Note: the PDK is modified. The flow below ran on IHP SG13G2 with a modified .lib file, in which the cells' delays, pin capacitances and power were randomly rescaled. The results are therefore not those of the original IHP SG13G2. The other PDK files (.lef, .gds, wire RC) are unchanged.

===== config.mk =====
export PLATFORM = ihp-sg13g2
export DESIGN_NAME = fifo_burst_writer
export DESIGN_NICKNAME = d
export VERILOG_FILES = /design/src/rtl/fifo_pkg.sv /design/src/rtl/fifo_pattern_gen.sv /design/src/rtl/fifo_burst_writer.sv
export SDC_FILE = /design/constraint.sdc
export NUM_CORES = 1
export LEC_CHECK = 0
export BUFFER_PORTS_ARGS = -buffer_cell sg13g2_buf_2
export CAP_MARGIN = 0
export CORE_MARGIN = 22
export CORE_UTILIZATION = 40
export DETAILED_ROUTE_END_ITERATION = 8
export LIB_FILES = /design/modified/sg13g2_stdcell_typ_1p20V_25C.lib
export PLACE_DENSITY = 0.72
export SLEW_MARGIN = 20
export SYNTH_ARGS = -nofsm -noshare
export SYNTH_HDL_FRONTEND = slang
export SYNTH_SLANG_ARGS = --single-unit

===== constraint.sdc =====
create_clock -name wclk -period 1.23 [get_ports wclk]
set_clock_uncertainty 0.15 [all_clocks]
set_input_delay 0.369 -clock wclk [delete_from_list [all_inputs] [get_ports wclk]]
set_output_delay 0.369 -clock wclk [all_outputs]
set_load 0.02 [all_outputs]

===== src/rtl/fifo_pkg.sv =====
// Shared types and constants for the FIFO burst writer: FSM states and the
// LFSR constants (x^8+x^6+x^5+x^4+1) used by the pattern generator.
package fifo_pkg;

  typedef enum logic [1:0] {
    IDLE  = 2'd0,
    WRITE = 2'd1,
    DONE  = 2'd2
  } state_t;

  localparam logic [7:0] LFSR_TAPS = 8'hB8;
  localparam logic [7:0] LFSR_SEED = 8'h01;

endpackage


===== src/rtl/fifo_pattern_gen.sv =====
// Write-data pattern source: loads a seed on burst start, then steps either
// an incrementing counter or an 8-bit Fibonacci LFSR on each accepted word.
module fifo_pattern_gen
  import fifo_pkg::*;
#(
  parameter int DATA_LINES = 8
) (
  input  logic                  wclk,
  input  logic                  wrst,
  input  logic                  mode,
  input  logic                  load,
  input  logic [DATA_LINES-1:0] seed,
  input  logic                  advance,
  output logic [DATA_LINES-1:0] data
);

  logic                  mode_q;
  logic                  fb;
  logic [DATA_LINES-1:0] nxt;
  logic [DATA_LINES-1:0] load_val;

  always_comb begin
    fb  = ^(data & DATA_LINES'(LFSR_TAPS));
    nxt = mode_q ? {data[DATA_LINES-2:0], fb} : data + DATA_LINES'(1);
    // an all-zero seed would lock the LFSR, so substitute the canonical seed
    load_val = (mode && (seed == '0)) ? DATA_LINES'(LFSR_SEED) : seed;
  end

  always_ff @(posedge wclk or negedge wrst) begin
    if (!wrst) begin
      data   <= '0;
      mode_q <= 1'b0;
    end else if (load) begin
      data   <= load_val;
      mode_q <= mode;
    end else if (advance) begin
      data   <= nxt;
    end
  end

endmodule


===== src/rtl/fifo_burst_writer.sv =====
// Burst writer: pushes burst_len pattern words into a FIFO, honouring full,
// half-full throttling and abort, then pulses done for one cycle.
module fifo_burst_writer
  import fifo_pkg::*;
#(
  parameter int DATA_LINES = 8,
  parameter int LEN_W      = 16
) (
  input  logic                  wclk,
  input  logic                  wrst,
  input  logic                  start,
  input  logic [LEN_W-1:0]      burst_len,
  input  logic                  mode,
  input  logic [DATA_LINES-1:0] seed,
  input  logic                  abort,
  input  logic                  throttle_en,
  input  logic                  wfull,
  input  logic                  half_full,
  output logic                  winc,
  output logic [DATA_LINES-1:0] wdata,
  output logic                  busy,
  output logic                  done,
  output logic [LEN_W-1:0]      words_written
);

  state_t           state, state_nx;
  logic [LEN_W-1:0] remaining;
  logic             load;

  assign load = (state == IDLE) && start;
  assign winc = (state == WRITE) && !wfull && !(throttle_en && half_full) && !abort;
  assign busy = (state != IDLE);
  assign done = (state == DONE);

  fifo_pattern_gen #(.DATA_LINES(DATA_LINES)) u_pat (
    .wclk    (wclk),
    .wrst    (wrst),
    .mode    (mode),
    .load    (load),
    .seed    (seed),
    .advance (winc),
    .data    (wdata)
  );

  always_comb begin
    state_nx = state;
    case (state)
      IDLE:    if (start) state_nx = (burst_len == '0) ? DONE : WRITE;
      WRITE: begin
        if (abort)                                 state_nx = IDLE;
        else if (winc && remaining == LEN_W'(1))   state_nx = DONE;
      end
      DONE:    state_nx = IDLE;
      default: state_nx = IDLE;
    endcase
  end

  always_ff @(posedge wclk or negedge wrst) begin
    if (!wrst) begin
      state         <= IDLE;
      remaining     <= '0;
      words_written <= '0;
    end else begin
      state <= state_nx;
      if (load) begin
        remaining     <= burst_len;
        words_written <= '0;
      end else if (winc) begin
        remaining     <= remaining - LEN_W'(1);
        words_written <= words_written + LEN_W'(1);
      end
    end
  end

endmodule


===== ihp-sg13g2_excerpts/config.mk =====
# Some lines of ihp-sg13g2/config.mk
# The design's config.mk overrides what is set with ?=.
export DONT_USE_CELLS += \
sg13g2_lgcp_1 \
sg13g2_sighold \
sg13g2_slgcp_1 \
sg13g2_dfrbp_2
export CORE_MARGIN ?= 17.5
export PLACE_DENSITY ?= 0.65
export MIN_ROUTING_LAYER    ?= Metal2
export MAX_ROUTING_LAYER    ?= Metal5

===== ihp-sg13g2_excerpts/tech.lef =====
# Some lines of ihp-sg13g2/lef/sg13g2_tech.lef
LAYER Metal2
  TYPE ROUTING ;
  DIRECTION VERTICAL ;
  PITCH 0.48 ;
  WIDTH 0.20 ;
END Metal2
LAYER Metal3
  TYPE ROUTING ;
  DIRECTION HORIZONTAL ;
  PITCH 0.42 ;
  WIDTH 0.20 ;
END Metal3
LAYER Metal4
  TYPE ROUTING ;
  DIRECTION VERTICAL ;
  PITCH 0.48 ;
  WIDTH 0.20 ;
END Metal4
LAYER Metal5
  TYPE ROUTING ;
  DIRECTION HORIZONTAL ;
  PITCH 0.42 ;
  WIDTH 0.20 ;
END Metal5
# Some lines of ihp-sg13g2/lef/sg13g2_stdcell.lef
SITE CoreSite
  CLASS CORE ;
  SIZE 0.48 BY 3.78 ;
END CoreSite

===== ihp-sg13g2_excerpts/setRC.tcl =====
# Some lines of ihp-sg13g2/setRC.tcl
# kohm/um and pF/um, for estimates until the routed wires are extracted.
set_layer_rc -layer Metal2 -resistance 2.53519E-03 -capacitance 1.69121E-04
set_layer_rc -layer Metal3 -resistance 1.54329E-03 -capacitance 1.82832E-04
set_layer_rc -layer Metal4 -resistance 6.31424E-04 -capacitance 1.66454E-04
set_layer_rc -layer Metal5 -resistance 6.84051E-04 -capacitance 8.57431E-05
set_wire_rc -signal -resistance 2.07259E-03 -capacitance 1.73072E-04
set_wire_rc -clock -resistance 2.48603E-03 -capacitance 1.44812E-04

===== ihp-sg13g2_excerpts/modified/cells.lib =====
/* modified .lib (not the original values) */
/* Excerpt of the modified library that the flow read. It holds, for a selection of cell families,
   the type with the most total area after synthesis (run 1). It also covers part of the worst setup
   path after layout (run 1). Delay tables are given for some arcs of that path, cut to the rows and
   columns near its slews and loads. The other tables are samples, cut to their first index points.
   Other cells, attributes and tables are omitted. */
/* /design/modified/sg13g2_stdcell_typ_1p20V_25C.lib (modified) */
library (sg13g2_stdcell_typ_1p20V_25C) {
  delay_model : table_lookup;
  capacitive_load_unit (1,pf);
  leakage_power_unit : "1pW";
  time_unit : "1ns";
  voltage_unit : "1V";
  nom_voltage : 1.2;
  power_lut_template (POWER_7x7ds1) {
    variable_1 : input_transition_time;
    variable_2 : total_output_net_capacitance;
  }
  lu_table_template (TIMING_DELAY_7x7ds1) {
    variable_1 : input_net_transition;
    variable_2 : total_output_net_capacitance;
  }
  power_lut_template (passive_POWER_7x1ds1) {
    variable_1 : input_transition_time;
  }
  cell (sg13g2_a21oi_1) {
    area : 9.072;
    cell_leakage_power : 249.56;
    pin (Y) {
      direction : "output";
      function : "!((A1*A2)+B1)";
    }
    pin (A1) {
      direction : "input";
      capacitance : 0.00385782;
    }
    pin (A2) {
      direction : "input";
      capacitance : 0.00390335;
    }
    pin (B1) {
      direction : "input";
      capacitance : 0.00368421;
    }
  }
  cell (sg13g2_a21oi_2) {
    area : 14.5152;
    pin (Y) {
      direction : "output";
      function : "!((A1*A2)+B1)";
      timing () {
        related_pin : "A2";
        timing_sense : negative_unate;
        timing_type : combinational;
        cell_rise (TIMING_DELAY_7x7ds1) {
          index_1 ("0.0186, 0.0966");
          index_2 ("0.001, 0.0468");
          values ( \
            "0.0407963, 0.148578", \
            "0.0628389, 0.175085" \
          );
        }
      }
    }
    pin (A1) {
      direction : "input";
      capacitance : 0.00744069;
    }
    pin (A2) {
      direction : "input";
      capacitance : 0.00778276;
    }
    pin (B1) {
      direction : "input";
      capacitance : 0.00721934;
    }
  }
  cell (sg13g2_and2_1) {
    area : 9.072;
    cell_leakage_power : 242.194;
    pin (X) {
      direction : "output";
      function : "(A*B)";
      timing () {
        related_pin : "A";
        timing_sense : positive_unate;
        timing_type : combinational;
        cell_rise (TIMING_DELAY_7x7ds1) {
          index_1 ("0.0186, 0.0966");
          index_2 ("0.001, 0.0234, 0.039");
          values ( \
            "0.0411044, 0.0837508, 0.110847", \
            "0.0610621, 0.104312, 0.131361" \
          );
        }
      }
    }
    pin (A) {
      direction : "input";
      capacitance : 0.00361044;
    }
    pin (B) {
      direction : "input";
      capacitance : 0.00360129;
    }
  }
  cell (sg13g2_buf_16) {
    area : 45.36;
    pin (X) {
      direction : "output";
      function : "A";
      timing () {
        related_pin : "A";
        timing_sense : positive_unate;
        timing_type : combinational;
        cell_rise (TIMING_DELAY_7x7ds1) {
          index_1 ("0.0186, 0.0966");
          index_2 ("0.001, 0.3744");
          values ( \
            "0.0481339, 0.11175", \
            "0.0805046, 0.145147" \
          );
        }
      }
    }
    pin (A) {
      direction : "input";
      capacitance : 0.0242109;
    }
  }
  cell (sg13g2_buf_2) {
    area : 9.072;
    cell_leakage_power : 357.644;
    pin (X) {
      direction : "output";
      function : "A";
    }
    pin (A) {
      direction : "input";
      capacitance : 0.00371935;
    }
  }
  cell (sg13g2_dfrbpq_1) {
    area : 48.9888;
    cell_leakage_power : 1021.03;
    pin (Q) {
      direction : "output";
      function : "IQ";
      timing () {
        related_pin : "CLK";
        timing_sense : non_unate;
        timing_type : rising_edge;
        cell_rise (TIMING_DELAY_7x7ds1) {
          index_1 ("0.0186, 0.0966");
          index_2 ("0.001, 0.0234, 0.039");
          values ( \
            "0.139118, 0.197185, 0.235736", \
            "0.172556, 0.231135, 0.269789" \
          );
        }
      }
    }
    pin (CLK) {
      direction : "input";
      capacitance : 0.00282507;
      internal_power () {
        rise_power (passive_POWER_7x1ds1) {
          index_1 ("0.0186, 0.0966, 0.174");
          values ( \
            "0.0104945, 0.0101275, 0.0101526" \
          );
        }
      }
    }
    pin (D) {
      direction : "input";
      capacitance : 0.00144801;
    }
    pin (RESET_B) {
      direction : "input";
      capacitance : 0.00518839;
    }
    ff (IQ,IQN) {
      clear : "RESET_B'";
      clocked_on : "CLK";
      next_state : "D";
    }
  }
  cell (sg13g2_inv_1) {
    area : 5.4432;
    cell_leakage_power : 98.285;
    pin (Y) {
      direction : "output";
      function : "!(A)";
    }
    pin (A) {
      direction : "input";
      capacitance : 0.0029248;
    }
  }
  cell (sg13g2_inv_8) {
    area : 18.144;
    pin (Y) {
      direction : "output";
      function : "!(A)";
      timing () {
        related_pin : "A";
        timing_sense : negative_unate;
        timing_type : combinational;
        cell_rise (TIMING_DELAY_7x7ds1) {
          index_1 ("0.0186, 0.0966");
          index_2 ("0.001, 0.1872, 0.312");
          values ( \
            "0.0115955, 0.0600858, 0.0909368", \
            "0.0213352, 0.0901806, 0.12228" \
          );
        }
      }
    }
    pin (A) {
      direction : "input";
      capacitance : 0.0228997;
    }
  }
  cell (sg13g2_mux2_1) {
    area : 18.144;
    cell_leakage_power : 500.068;
    pin (X) {
      direction : "output";
      function : "(!S*A0)+(S*A1)";
      timing () {
        related_pin : "A0";
        timing_sense : positive_unate;
        timing_type : combinational;
        cell_rise (TIMING_DELAY_7x7ds1) {
          index_1 ("0.0186, 0.0966, 0.174");
          index_2 ("0.001, 0.0234, 0.039");
          values ( \
            "0.0443246, 0.0839456, 0.10885", \
            "0.0642493, 0.104057, 0.129016", \
            "0.0778078, 0.118117, 0.143155" \
          );
        }
      }
    }
    pin (A0) {
      direction : "input";
      capacitance : 0.00383716;
    }
    pin (A1) {
      direction : "input";
      capacitance : 0.00398076;
    }
    pin (S) {
      direction : "input";
      capacitance : 0.00696943;
    }
  }
  cell (sg13g2_nand2_1) {
    area : 7.2576;
    cell_leakage_power : 108.057;
    pin (Y) {
      direction : "output";
      function : "!(A*B)";
      internal_power () {
        related_pin : "B";
        rise_power (POWER_7x7ds1) {
          index_1 ("0.0186, 0.0966");
          index_2 ("0.001, 0.0234");
          values ( \
            "0.00138107, 0.00148553", \
            "0.00127306, 0.00138915" \
          );
        }
      }
    }
    pin (A) {
      direction : "input";
      capacitance : 0.00357855;
    }
    pin (B) {
      direction : "input";
      capacitance : 0.00369287;
    }
  }
  cell (sg13g2_nand3_1) {
    area : 9.072;
    pin (Y) {
      direction : "output";
      function : "!(A*B*C)";
      timing () {
        related_pin : "B";
        timing_sense : negative_unate;
        timing_type : combinational;
        cell_fall (TIMING_DELAY_7x7ds1) {
          index_1 ("0.0186, 0.0966, 0.174");
          index_2 ("0.001, 0.0234");
          values ( \
            "0.0506491, 0.179211", \
            "0.0753359, 0.211912", \
            "0.0916151, 0.24188" \
          );
        }
      }
    }
    pin (A) {
      direction : "input";
      capacitance : 0.00357091;
    }
    pin (B) {
      direction : "input";
      capacitance : 0.00373177;
    }
    pin (C) {
      direction : "input";
      capacitance : 0.00369417;
    }
  }
  cell (sg13g2_nor2_1) {
    area : 7.2576;
    cell_leakage_power : 128.531;
    pin (Y) {
      direction : "output";
      function : "!(A+B)";
      timing () {
        related_pin : "A";
        timing_sense : negative_unate;
        timing_type : combinational;
        cell_rise (TIMING_DELAY_7x7ds1) {
          index_1 ("0.0186, 0.0966");
          index_2 ("0.001, 0.0234");
          values ( \
            "0.0251687, 0.10375", \
            "0.0393664, 0.122424" \
          );
        }
      }
      internal_power () {
        related_pin : "B";
        rise_power (POWER_7x7ds1) {
          index_1 ("0.0186, 0.0966");
          index_2 ("0.001, 0.0234");
          values ( \
            "0.0029629, 0.00351708", \
            "0.00285225, 0.00318111" \
          );
        }
      }
    }
    pin (A) {
      direction : "input";
      capacitance : 0.00319271;
    }
    pin (B) {
      direction : "input";
      capacitance : 0.00306501;
    }
  }
  cell (sg13g2_o21ai_1) {
    area : 9.072;
    cell_leakage_power : 177.296;
    pin (Y) {
      direction : "output";
      function : "!((A1+A2)*B1)";
      timing () {
        related_pin : "A1";
        timing_sense : negative_unate;
        timing_type : combinational;
        cell_rise (TIMING_DELAY_7x7ds1) {
          index_1 ("0.0186, 0.0966, 0.174");
          index_2 ("0.001, 0.0234");
          values ( \
            "0.0394365, 0.13194", \
            "0.0562555, 0.151059", \
            "0.0671916, 0.167421" \
          );
        }
      }
    }
    pin (A1) {
      direction : "input";
      capacitance : 0.00495618;
    }
    pin (A2) {
      direction : "input";
      capacitance : 0.00491068;
    }
    pin (B1) {
      direction : "input";
      capacitance : 0.00471816;
    }
  }
  cell (sg13g2_or3_1) {
    area : 12.7008;
    cell_leakage_power : 240.188;
    pin (X) {
      direction : "output";
      function : "(A+B+C)";
      timing () {
        related_pin : "A";
        timing_sense : positive_unate;
        timing_type : combinational;
        cell_rise (TIMING_DELAY_7x7ds1) {
          index_1 ("0.0186, 0.0966, 0.174");
          index_2 ("0.001, 0.0234");
          values ( \
            "0.0497084, 0.101792", \
            "0.0811903, 0.133577", \
            "0.102594, 0.155822" \
          );
        }
      }
    }
    pin (A) {
      direction : "input";
      capacitance : 0.00274988;
    }
    pin (B) {
      direction : "input";
      capacitance : 0.00267929;
    }
    pin (C) {
      direction : "input";
      capacitance : 0.00254726;
    }
  }
  cell (sg13g2_xor2_1) {
    area : 14.5152;
    cell_leakage_power : 380.723;
    pin (X) {
      direction : "output";
      function : "(A^B)";
      timing () {
        related_pin : "A";
        timing_sense : non_unate;
        timing_type : combinational;
        cell_rise (TIMING_DELAY_7x7ds1) {
          index_1 ("0.0186, 0.0966, 0.174");
          index_2 ("0.001, 0.0234");
          values ( \
            "0.060488, 0.196387", \
            "0.0899598, 0.23048", \
            "0.107996, 0.259179" \
          );
        }
      }
    }
    pin (A) {
      direction : "input";
      capacitance : 0.00591763;
    }
    pin (B) {
      direction : "input";
      capacitance : 0.00528968;
    }
  }
}

The following results are with the modified .lib, not the original.
# Use of the excerpt's cells after synthesis (run 1)
# synth_cell_usage
lib_cell	n	total_area_um2
dfrbpq_1	43	2106.5
nor2_1	30	217.7
nand2_1	29	210.5
nand3_1	20	181.4
xor2_1	12	174.2
o21ai_1	18	163.3
a21oi_1	14	127.0
and2_1	7	63.5
or3_1	4	50.8
buf_2	5	45.4
inv_1	7	38.1
mux2_1	1	18.1
a21oi_2	1	14.5
other types (21)	89	1055.6
total	280	4466.6

# Cell delays on the worst setup path of the routed design (run 1)
# Loads are pin plus wire capacitance. Wire resistance can move a delay away from a plain table lookup.
# layout_launch
kind	in2out
port_arrival_ns	0.3690
# layout_path_arcs
lib_cell	arc	edges	input_wire_delay_ns	input_slew_ns	load_pF	cell_delay_ns
buf_16	A -> X	fall -> fall	0.0004	0.0009	0.0134	0.0489
a21oi_2	A2 -> Y	fall -> rise	0.0001	0.0154	0.0138	0.0698
nand3_1	B -> Y	rise -> fall	0.0003	0.0633	0.0074	0.1025
buf_4	A -> X	fall -> fall	0.0001	0.0845	0.0280	0.0971
inv_8	A -> Y	fall -> rise	0.0003	0.0315	0.0304	0.0212
buf_16	A -> X	rise -> rise	0.0004	0.0174	0.0244	0.0515
# layout_path_end
t_arrival_ns	0.7622
required_ns	0.7110
path_slack_ns	-0.0512

The following results are with the modified .lib, not the original.
==> flow_metrics.py, run 1 <==
metrics = {
    "drt": {
        "antenna_left": 0,
        "metal4WireLength_um": 196,
        "first_pass_iters": 4,
        "drc": 0,
        "wl_metal3_mm": 4.444,
        "vias_per_cell": 6.132,
        "route.vias.total": 2422,
        "drt-metal2-wl_mm": 5.328,
        "drt-initial-drc-count": 170,
        "wl_per_cell_um": 25.33,
        "routed_wl_mm": 10.00,
    },
    "outcome": {
        "violations": "setup timing",
        "status": "finished, violations left",
    },
    "final_layout": {
        "final_common_cell": "buf_2",
        "syn_to_final_growth_pct": 28.51,
        "final_area_mm2": 0.005741,
        "final_net_count": 424,
        "drive_gt1_share_pct": 25.32,
        "final_cell_mix": "61 x buf_2, 41 x dfrbpq_1, 34 x buf_1",
        "num_antenna_cells": 0,
    },
    "timing": {
        "rsz0062_at_grt": "true",
        "relSlewSlack_pct": 91.36,
        "worst_pin_slew_ns": 0.2165,
        "fin_crit_sh_pct": 104.2,
        "drv_slew": 0,
        "finalSetupViolations": 1,
        "drv_fanout": 0,
        "fin_ws_ns": -0.05119,
        "clock.fmax_ghz": 0.7805,
        "hold_viol": 0,
        "fin_crit_ns": 1.281,
        "setup_tns_ns": -0.05119,
    },
    "grt": {
        "grt_usage_pct": 6.168,
        "antenna_found_initial": 0,
        "grt_pass1_vias": 2409,
        "overflow": 0,
        "grt_max_degree": 9,
        "grt_pass1_wl_mm": 15.30,
    },
    "clock_tree": {
        "cts_tree": "done",
        "htreeDepth": 3,
        "clkSinkCount": 43,
        "cts.path.max_buffers": 2,
        "cts_hold_buf": 0,
        "clock-root-buffer": "buf_4",
        "clk_latency_ns": 0.21,
        "cts_made_buffers": 9,
        "path_clk_slew_ns": 0.04,
    },
    "worst_setup_path": {
        "setup.worst_path.start": "half_full",
        "cp.arrival_ns": 0.76,
        "cp-endpoint": "winc",
        "r2r_cells": 10,
        "required_ns": 0.71,
        "cp-end-kind": "output pin",
        "cp_max_fo": 2,
        "crit_type": "in2out",
        "r2r_start": "state[1]",
        "r2r_end": "remaining[9]",
        "reg2reg_slack_ns": 0.05,
        "cp-start-kind": "input port",
    },
    "placement": {
        "pre_cts_ws_ns": -0.1343,
        "place_hpwl_mm": 7.830,
        "io_buffers": 58,
        "routabilityCongestion": 0.5236,
        "place_area_mm2": 0.005391,
    },
    "min_path": {
        "hold_path_class": "reg2reg",
        "whs_path_depth": 2,
    },
    "power": {
        "vdd_drop_max_uv": 3718,
        "power_frac_seq_pct": 61.6,
        "p_leak_nw": 650.4,
        "p_int_mw": 2.655,
        "pwr-share-comb_pct": 21.6,
        "power_mw": 3.622,
        "p_sw_mw": 0.9660,
        "power_switching_share_pct": 26.67,
        "power_density_mw_per_mm2": 630.9,
        "p_clk_share_pct": 16.7,
    },
    "die": {
        "die_w_um": 149.7,
        "rows": 27,
        "die_h_um": 149.7,
        "num_tap_cells": 0,
        "core_mm2": 0.01073,
        "ioPinCount": 59,
        "die_area_mm2": 0.02240,
        "initial_core_util_pct": 41.64,
    },
    "synth": {
        "synthFlopType": "dfrbpq_1",
        "ys_warn_count": 1,
        "synth.cell_area_mm2": 0.004467,
        "yosysSeqAreaShare_pct": 47.16,
        "synthDistinctLibCells": 34,
        "avgSynthCellArea_um2": 15.95,
        "syn-num-nets": 312,
        "ys_ff_latch": 43,
        "synthCells": 280,
    },
    "run": {
        "drv_cap": 0,
    },
}
==> layer usage <==
metal	vias to the layer above	track usage, %	part of all wire [%]
Metal2	1102	15.25	53
Metal5	-	0	0.35
Metal3	50	9.935	44
Metal4	4	0.1472	2.0
Metal1	1266	-	-
==> registers in the layout (all words and copies together), names as in the netlist <==
register,flops
remaining,16
u_pat.data,8
u_pat.mode_q,1
words_written,16
state,2
==> cells by family after synthesis <==
group | Yosys count | share of synthesized area, %
and+or+nand+nor | 146 | 30.51
AOI/OAI and AO/OA | 49 | 11.00
DFF | 43 | 47.16
xor gates and xnor gates | 22 | 7.149
buffers and inverters | 19 | 3.778
muxes | 1 | 0.4062
==> synthesized netlist by cell type, types with 5 or more instances <==
| library cell | number | area, um2 |
|---|---|---|
| dfrbpq_1 | 43 | 2107 |
| nor2_1 | 30 | 217.7 |
| nand2_1 | 29 | 210.5 |
| nand3_1 | 20 | 181.4 |
| o21ai_1 | 18 | 163.3 |
| a21oi_1 | 14 | 127.0 |
| nor4_1 | 13 | 141.5 |
| xor2_1 | 12 | 174.2 |
| a22oi_1 | 11 | 119.3 |
| nand4_1 | 11 | 119.8 |
| xnor2_1 | 10 | 145.2 |
| nor3_1 | 8 | 72.58 |
| and2_1 | 7 | 63.50 |
| inv_1 | 7 | 38.10 |
| buf_2 | 5 | 45.36 |
==> layout make-up <==
class	count	area [um2]
clock buffers	9	130.6
clock inverters	5	27.22
multi-input cells	218	2208
repair buffers	112	1208
flip-flops and latches	43	2110
inverters	8	56.25
fillers	612	4988
==> worst max-delay path, cell delays in order <==
cell and delay [ns]:
buf_16 0.05, a21oi_2 0.07, nand3_1 0.10, buf_4 0.10
inv_8 0.02, buf_16 0.05
==> power by group through the flow <==
stage | combinational [mW] | sequential, mW | clock [mW]
floorplan | 0.394 | 2.27 | 0
global placement | 0.735 | 2.24 | 0
detailed placement | 0.752 | 2.25 | 0
CTS | 0.775 | 2.23 | 0.625
global route | 0.855 | 2.26 | 0.665
finish | 0.783 | 2.23 | 0.606
==> worst min-delay path by stage <==
stage | slack (ns) | start | endpoint
after global routing | 0.13 | remaining[12] | remaining[12]
after detailed placement | 0.11 | remaining[12] | remaining[12]
final | 0.12 | words_written[15] | words_written[15]
after global placement | 0.10 | remaining[12] | remaining[12]
after floorplan | 0.09 | remaining[12] | remaining[12]
after CTS | 0.12 | remaining[12] | remaining[12]
==> what timing repair did <==
item,4_1_cts,5_1_grt
gates cloned,0,0
setup endpoints to repair,1,17
resized for setup,7,7
pin swaps,3,3
setup buffers,6,3
==> through the flow <==
| step | cells | utilization, % | hold slack [ns] |
|---|---|---|---|
| global route | 395 | 53.51 | 0.1337 |
| global placement | 374 | 50.25 | 0.1027 |
| CTS | 394 | 53.07 | 0.1187 |
| detailed placement | 374 | 50.25 | 0.1084 |
| finish | 395 | 53.51 | 0.1153 |
| floorplan | 280 | - | 0.09090 |
No activity file was read; power rests on OpenSTA's default activity.
==> run 2, diff against run 1 <==
--- a/config.mk
+++ b/config.mk
@@ -5,6 +5,7 @@
 export SDC_FILE = /design/constraint.sdc
 export NUM_CORES = 1
 export LEC_CHECK = 0
+export ABC_AREA = 1
 export BUFFER_PORTS_ARGS = -buffer_cell sg13g2_buf_2
 export CAP_MARGIN = 0
 export CORE_MARGIN = 22
The following results are with the modified .lib, not the original.
==> run 2 against run 1 <==
Against the previous run: the flow now finishes without violations; worst setup slack improved by 0.11 ns; clock power hardly changed; design area fell by 1.1%; hold slack worse by 0.012 ns; routed wire length decreased by 1.2%; global-route usage decreased by 0.28 points; critical path depth shrank 1; area after synthesis grew 5.2%; maximum frequency is 9.3% higher; total power grew 32%; sequential share of layout area up 0.39 points; sequential power is 19% higher; critical path type unchanged.
==> flow_metrics.py, run 2 <==
metrics = {
    "timing": {
        "drv_slew": 0,
        "fin_crit_ns": 1.172,
        "finalSetupViolations": 0,
        "drv_fanout": 0,
        "relSlewSlack_pct": 91.91,
        "clock.fmax_ghz": 0.8529,
        "fin_crit_sh_pct": 95.32,
        "hold_viol": 0,
        "rsz0062_at_grt": "false",
        "worst_pin_slew_ns": 0.2029,
        "setup_tns_ns": 0,
    },
    "synth": {
        "synthCells": 340,
        "syn-num-nets": 372,
        "synthTopCellsByArea": "dfrbpq_1 45%, nor2_1 10%, inv_1 8.9%",
        "synth_common_cells": "77 x inv_1, 66 x nor2_1, 43 x dfrbpq_1",
        "yosysTopAreaCell": "dfrbpq_1",
        "yosysSeqAreaShare_pct": 44.83,
        "synthDistinctLibCells": 26,
        "ys_warn_count": 1,
        "synth_top_area_share_pct": 44.83,
        "synth.cell_area_mm2": 0.004699,
        "avgSynthCellArea_um2": 13.82,
        "ys_ff_latch": 43,
        "synthFlopType": "dfrbpq_1",
        "synth.most_common_cell": "inv_1",
    },
    "final_layout": {
        "finalCoreUtilization_pct": 49.65,
        "stdcell_count": 438,
        "regArea_mm2": 0.002108,
        "final_common_cell": "inv_1",
        "multi_input_area_mm2": 0.002058,
        "drive_gt1_share_pct": 24.89,
        "syn_to_final_growth_pct": 20.77,
        "reg_top3": "remaining (16), words_written (16), u_pat.data (8)",
        "final_cell_mix": "82 x inv_1, 66 x nor2_1, 61 x buf_2",
        "fillers": 703,
        "final_net_count": 467,
        "num_antenna_cells": 0,
    },
    "worst_setup_path": {
        "crit_family": "buffers and inverters",
        "cp_slowest_stage_delay_ns": 0.07,
        "cpMaxStageDelayCell": "buf_8",
        "crit_type": "in2out",
        "cp.arrival_ns": 0.65,
        "cp-end-kind": "output pin",
        "path_cells": "buf_2 -> nor3_2 -> inv_1 -> nor2_2 -> buf_8",
        "cp_max_fo": 2,
        "required_ns": 0.71,
        "cp-start-kind": "input port",
        "path_buf_inv": 3,
    },
    "clock_tree": {
        "clkSinkCount": 43,
        "cts_hold_buf": 0,
        "cts_made_buffers": 9,
        "clk_latency_ns": 0.21,
        "cts.path.max_buffers": 2,
        "path_clk_slew_ns": 0.04,
        "cts_tree": "done",
        "clock-root-buffer": "buf_4",
        "htreeDepth": 3,
    },
    "placement": {
        "post-place-cells": 423,
        "place_hpwl_mm": 8.269,
        "routabilityCongestion": 0.4982,
        "io_buffers": 58,
    },
    "die": {
        "die_h_um": 152.4,
        "core_mm2": 0.01143,
        "num_tap_cells": 0,
        "rows": 28,
        "initial_core_util_pct": 41.11,
        "die_area_mm2": 0.02322,
        "ioPinCount": 59,
        "die_w_um": 152.4,
    },
    "drt": {
        "drt-initial-drc-count": 129,
        "vias_per_cell": 5.776,
        "first_pass_iters": 5,
        "drc": 0,
        "wl_metal3_mm": 4.206,
        "routed_wl_mm": 9.879,
        "antenna_left": 0,
        "route.vias.total": 2530,
        "wl_per_cell_um": 22.55,
        "metal4WireLength_um": 336,
        "drt-metal2-wl_mm": 5.335,
    },
    "power": {
        "power_density_mw_per_mm2": 840.4,
        "p_leak_nw": 715.4,
        "vdd_drop_max_uv": 7910,
        "power_mw": 4.770,
    },
    "grt": {
        "grt_pass1_wl_mm": 15.58,
        "antenna_found_initial": 0,
        "grt_pass1_vias": 2529,
        "grt_max_degree": 9,
        "overflow": 0,
        "grt_usage_pct": 5.886,
    },
    "min_path": {
        "hold_path_class": "reg2reg",
    },
    "run": {
        "drv_cap": 0,
    },
    "outcome": {
        "status": "complete, no violations",
    },
}
==> run 2: changes by cell type in the layout (fill, tap and decap cells not counted), sizes merged, moves of 6 or more <==
| cell | delta |
|---|---|
| xnor2 | -6 |
| buf | -18 |
| inv | +72 |
| nand2 | -14 |
| o21ai | -15 |
| a21oi | +7 |
| nand3 | -17 |
| nor2 | +43 |
| and2 | -6 |
| xor2 | -8 |
| a221oi | +15 |
| nand4 | -10 |
| nor3 | +20 |
==> run 2: power breakdown <==
| group | internal, mW | switching, mW | total (mW) |
|---|---|---|---|
| registers | 2.35 | 0.301 | 2.65 |
| clock network | 0.269 | 0.333 | 0.603 |
| logic | 0.628 | 0.892 | 1.52 |
| total | 3.24 | 1.53 | 4.77 |
==> run 2: worst paths after layout <==
kind	from	endpoint	slack, ns	cells after the start
max in group asynchronous	wrst	remaining[9]	0.43	2
min in group asynchronous	wrst	words_written[0]	0.24	1
setup reg to reg	words_written[0]	words_written[15]	0.10	10
setup / recovery	abort	winc	0.06	5
hold reg to reg	words_written[4]	words_written[4]	0.10	2
hold / removal	words_written[4]	words_written[4]	0.10	2
==> run 2: area by class of cell <==
class | instances | area share (%)
clock buffer | 9 | 2.302
multi-input combinational | 207 | 36.25
clock inverter | 5 | 0.4795
timing repair buffer | 94 | 16.05
sequential | 43 | 37.15
inverter | 80 | 7.769
==> run 2: cells by family (layout without fill, tap and decap cells) <==
family | count (synthesis) | count (layout) | share of synthesized area (%)
simple gates | 148 | 148 | 29.15
buf+inv | 90 | 188 | 11.39
compound gates | 51 | 51 | 12.16
flops | 43 | 43 | 44.83
xor+xnor | 8 | 8 | 2.471
==> run 2: through the flow <==
stage	setup slack, ns	hold slack, ns	cell area [um2]
CTS	0.04530	0.1081	5672
global route	0.006015	0.1142	5675
floorplan	0.04019	0.09999	4701
global placement	-0.04886	0.09221	5492
finish	0.05756	0.1028	5675
detailed placement	-0.08597	0.09756	5492
==> run 2: worst register-to-register path, stage delays in order, from the launching register on <==
cell      delay [ns]
dfrbpq_1        0.21
nand2_2         0.08
nor4_2          0.08
inv_1           0.04
nor4_2          0.08
nand2_2         0.07
nor4_2          0.09
nand2_2         0.07
nor4_2          0.07
nor2b_1         0.03
nor3_2          0.04
==> run 2: timing repair <==
item	in CTS	in global routing
endpoints found under the setup margin	1	9
pin swaps	1	0
setup buffers	1	0
gates resized for setup	1	2
gates cloned	0	0
==> run 2: per-layer routing <==
metal / share of wire, % / track usage [%] / vias to the layer above
Metal1: - / - / 1344
Metal2: 54 / 15.44 / 1109
Metal3: 43 / 8.901 / 75
Metal4: 3.4 / 0 / 2
Metal5: 0.010 / 0 / -
==> run 3, diff against run 2 <==
--- a/config.mk
+++ b/config.mk
@@ -12,7 +12,6 @@
 export CORE_UTILIZATION = 40
 export DETAILED_ROUTE_END_ITERATION = 8
 export LIB_FILES = /design/modified/sg13g2_stdcell_typ_1p20V_25C.lib
-export PLACE_DENSITY = 0.72
 export SLEW_MARGIN = 20
 export SYNTH_ARGS = -nofsm -noshare
 export SYNTH_HDL_FRONTEND = slang
The following results are with the modified .lib, not the original.
==> run 3 against run 2 <==
Against the previous run: design area decreased by 0.96%; sequential power about the same; global-route usage increased by 0.12 points; sequential share of layout area increased by 0.33 points; final cell count decreased by 0.46%; maximum frequency decreased by 0.36%; via count decreased by 3.2%; hold slack improved by 0.0036 ns; utilization decreased by 0.48 points; total power decreased by 0.31%; worst setup slack got worse by 0.0043 ns; clock power increased by 3%; largest cell class unchanged.
==> flow_metrics.py, run 3 (synthesized netlist as in run 2, its figures left out) <==
metrics = {
    "grt": {
        "overflow": 0,
        "grt_pass1_wl_mm": 16.13,
        "grt_max_degree": 9,
        "antenna_found_initial": 0,
        "grt_pass1_vias": 2553,
        "grt_usage_pct": 6.009,
    },
    "clock_tree": {
        "clk_latency_ns": 0.21,
        "cts_tree": "done",
        "path_clk_slew_ns": 0.04,
        "cts.path.max_buffers": 2,
        "cts_hold_buf": 0,
        "clkSinkCount": 43,
        "cts_made_buffers": 9,
        "clock-root-buffer": "buf_4",
        "htreeDepth": 3,
    },
    "worst_setup_path": {
        "cp_slowest_stage_delay_ns": 0.09,
        "cp-end-kind": "output pin",
        "crit_type": "in2out",
        "crit_family": "buffers and inverters",
        "cpMaxStageDelayCell": "buf_4",
        "setup.worst_path.start": "abort",
        "path_buf_inv": 3,
        "cp.depth": 5,
        "cp-endpoint": "winc",
        "reg2reg_slack_ns": 0.09,
        "path_cells": "buf_2 -> nor3_2 -> inv_1 -> nor2_2 -> buf_4",
        "cp.arrival_ns": 0.66,
        "cp-start-kind": "input port",
        "r2r_start": "u_pat.data[1]",
        "required_ns": 0.71,
        "r2r_end": "u_pat.data[7]",
        "r2r_cells": 9,
        "cp_max_fo": 2,
    },
    "timing": {
        "fin_crit_ns": 1.177,
        "drv_slew": 0,
        "drv_fanout": 0,
        "setup_tns_ns": 0,
        "hold_slack_ns": 0.1065,
        "worst_pin_slew_ns": 0.2591,
        "fin_crit_sh_pct": 95.67,
        "clock.fmax_ghz": 0.8498,
        "fin_ws_ns": 0.05331,
        "relSlewSlack_pct": 89.67,
        "hold_viol": 0,
        "finalSetupViolations": 0,
        "rsz0062_at_grt": "false",
    },
    "outcome": {
        "status": "complete, no violations",
    },
    "power": {
        "power_mw": 4.755,
        "p_leak_nw": 724.5,
        "power_density_mw_per_mm2": 845.9,
        "vdd_drop_max_uv": 8233,
    },
    "drt": {
        "antenna_left": 0,
        "drc": 0,
        "route.vias.total": 2448,
        "drt-metal2-wl_mm": 5.472,
        "wl_per_cell_um": 23.49,
        "metal4WireLength_um": 196,
        "first_pass_iters": 4,
        "vias_per_cell": 5.615,
        "wl_metal3_mm": 4.564,
        "drt-initial-drc-count": 172,
        "routed_wl_mm": 10.24,
    },
    "final_layout": {
        "drive_gt1_share_pct": 25.92,
        "final_common_cell": "inv_1",
        "final_area_mm2": 0.005621,
        "final_cell_mix": "82 x inv_1, 68 x buf_2, 66 x nor2_1",
        "syn_to_final_growth_pct": 19.61,
        "stdcell_count": 436,
        "reg_top3": "remaining (16), words_written (16), u_pat.data (8)",
        "final_net_count": 465,
        "finalCoreUtilization_pct": 49.17,
        "num_antenna_cells": 0,
        "fillers": 699,
    },
    "placement": {
        "place_area_mm2": 0.005449,
        "io_buffers": 58,
        "pre_cts_ws_ns": -0.07066,
        "post-place-cells": 421,
        "routabilityCongestion": 0.5181,
        "place_hpwl_mm": 8.313,
    },
    "die": {
        "ioPinCount": 59,
        "num_tap_cells": 0,
        "initial_core_util_pct": 41.11,
        "core_mm2": 0.01143,
        "die_h_um": 152.4,
        "die_area_mm2": 0.02322,
        "rows": 28,
        "die_w_um": 152.4,
    },
    "min_path": {
        "hold_path_class": "reg2reg",
    },
    "run": {
        "drv_cap": 0,
    },
}
[run 3: area by class of cell]
class | instances | area [um2] | area share, %
timing repair buffer | 92 | 858.2 | 15.27
inverter | 80 | 440.9 | 7.844
clock inverter | 5 | 27.22 | 0.4842
clock buffer | 9 | 130.6 | 2.324
multi-input combinational | 207 | 2058 | 36.60
sequential | 43 | 2107 | 37.48
[run 3: tightest hold or removal path: stages (launching register included)]
cell and delay [ns]:
dfrbpq_1 0.17, nor2_1 0.04, nor3_1 0.02
[run 3: worst min-delay path by stage]
stage                      startpoint                end  cells past startpoint
finish               words_written[2]   words_written[2]                      2
global route         words_written[3]   words_written[3]                      2
CTS                  words_written[3]   words_written[3]                      2
detailed placement   words_written[3]   words_written[3]                      2
global placement    words_written[10]  words_written[10]                      2
floorplan                remaining[2]       remaining[2]                      2
[run 3: repair_timing]
item	4_1_cts	5_1_grt
setup buffers	1	0
resized for setup	1	0
hold endpoints to repair	0	0
setup endpoints to repair	1	0
[run 3: where the power goes]
group,switching (mW),internal [mW]
registers,0.318,2.34
clock network,0.353,0.270
logic,0.869,0.602
total,1.54,3.21
[run 3: routing by layer]
layer   share of wire, %  up-vias  GRT usage [%]
Metal1                 -     1337              -
Metal2                53     1069          15.05
Metal3                45       40          9.601
Metal4               1.9        2        0.03929
Metal5             0.068        -              0
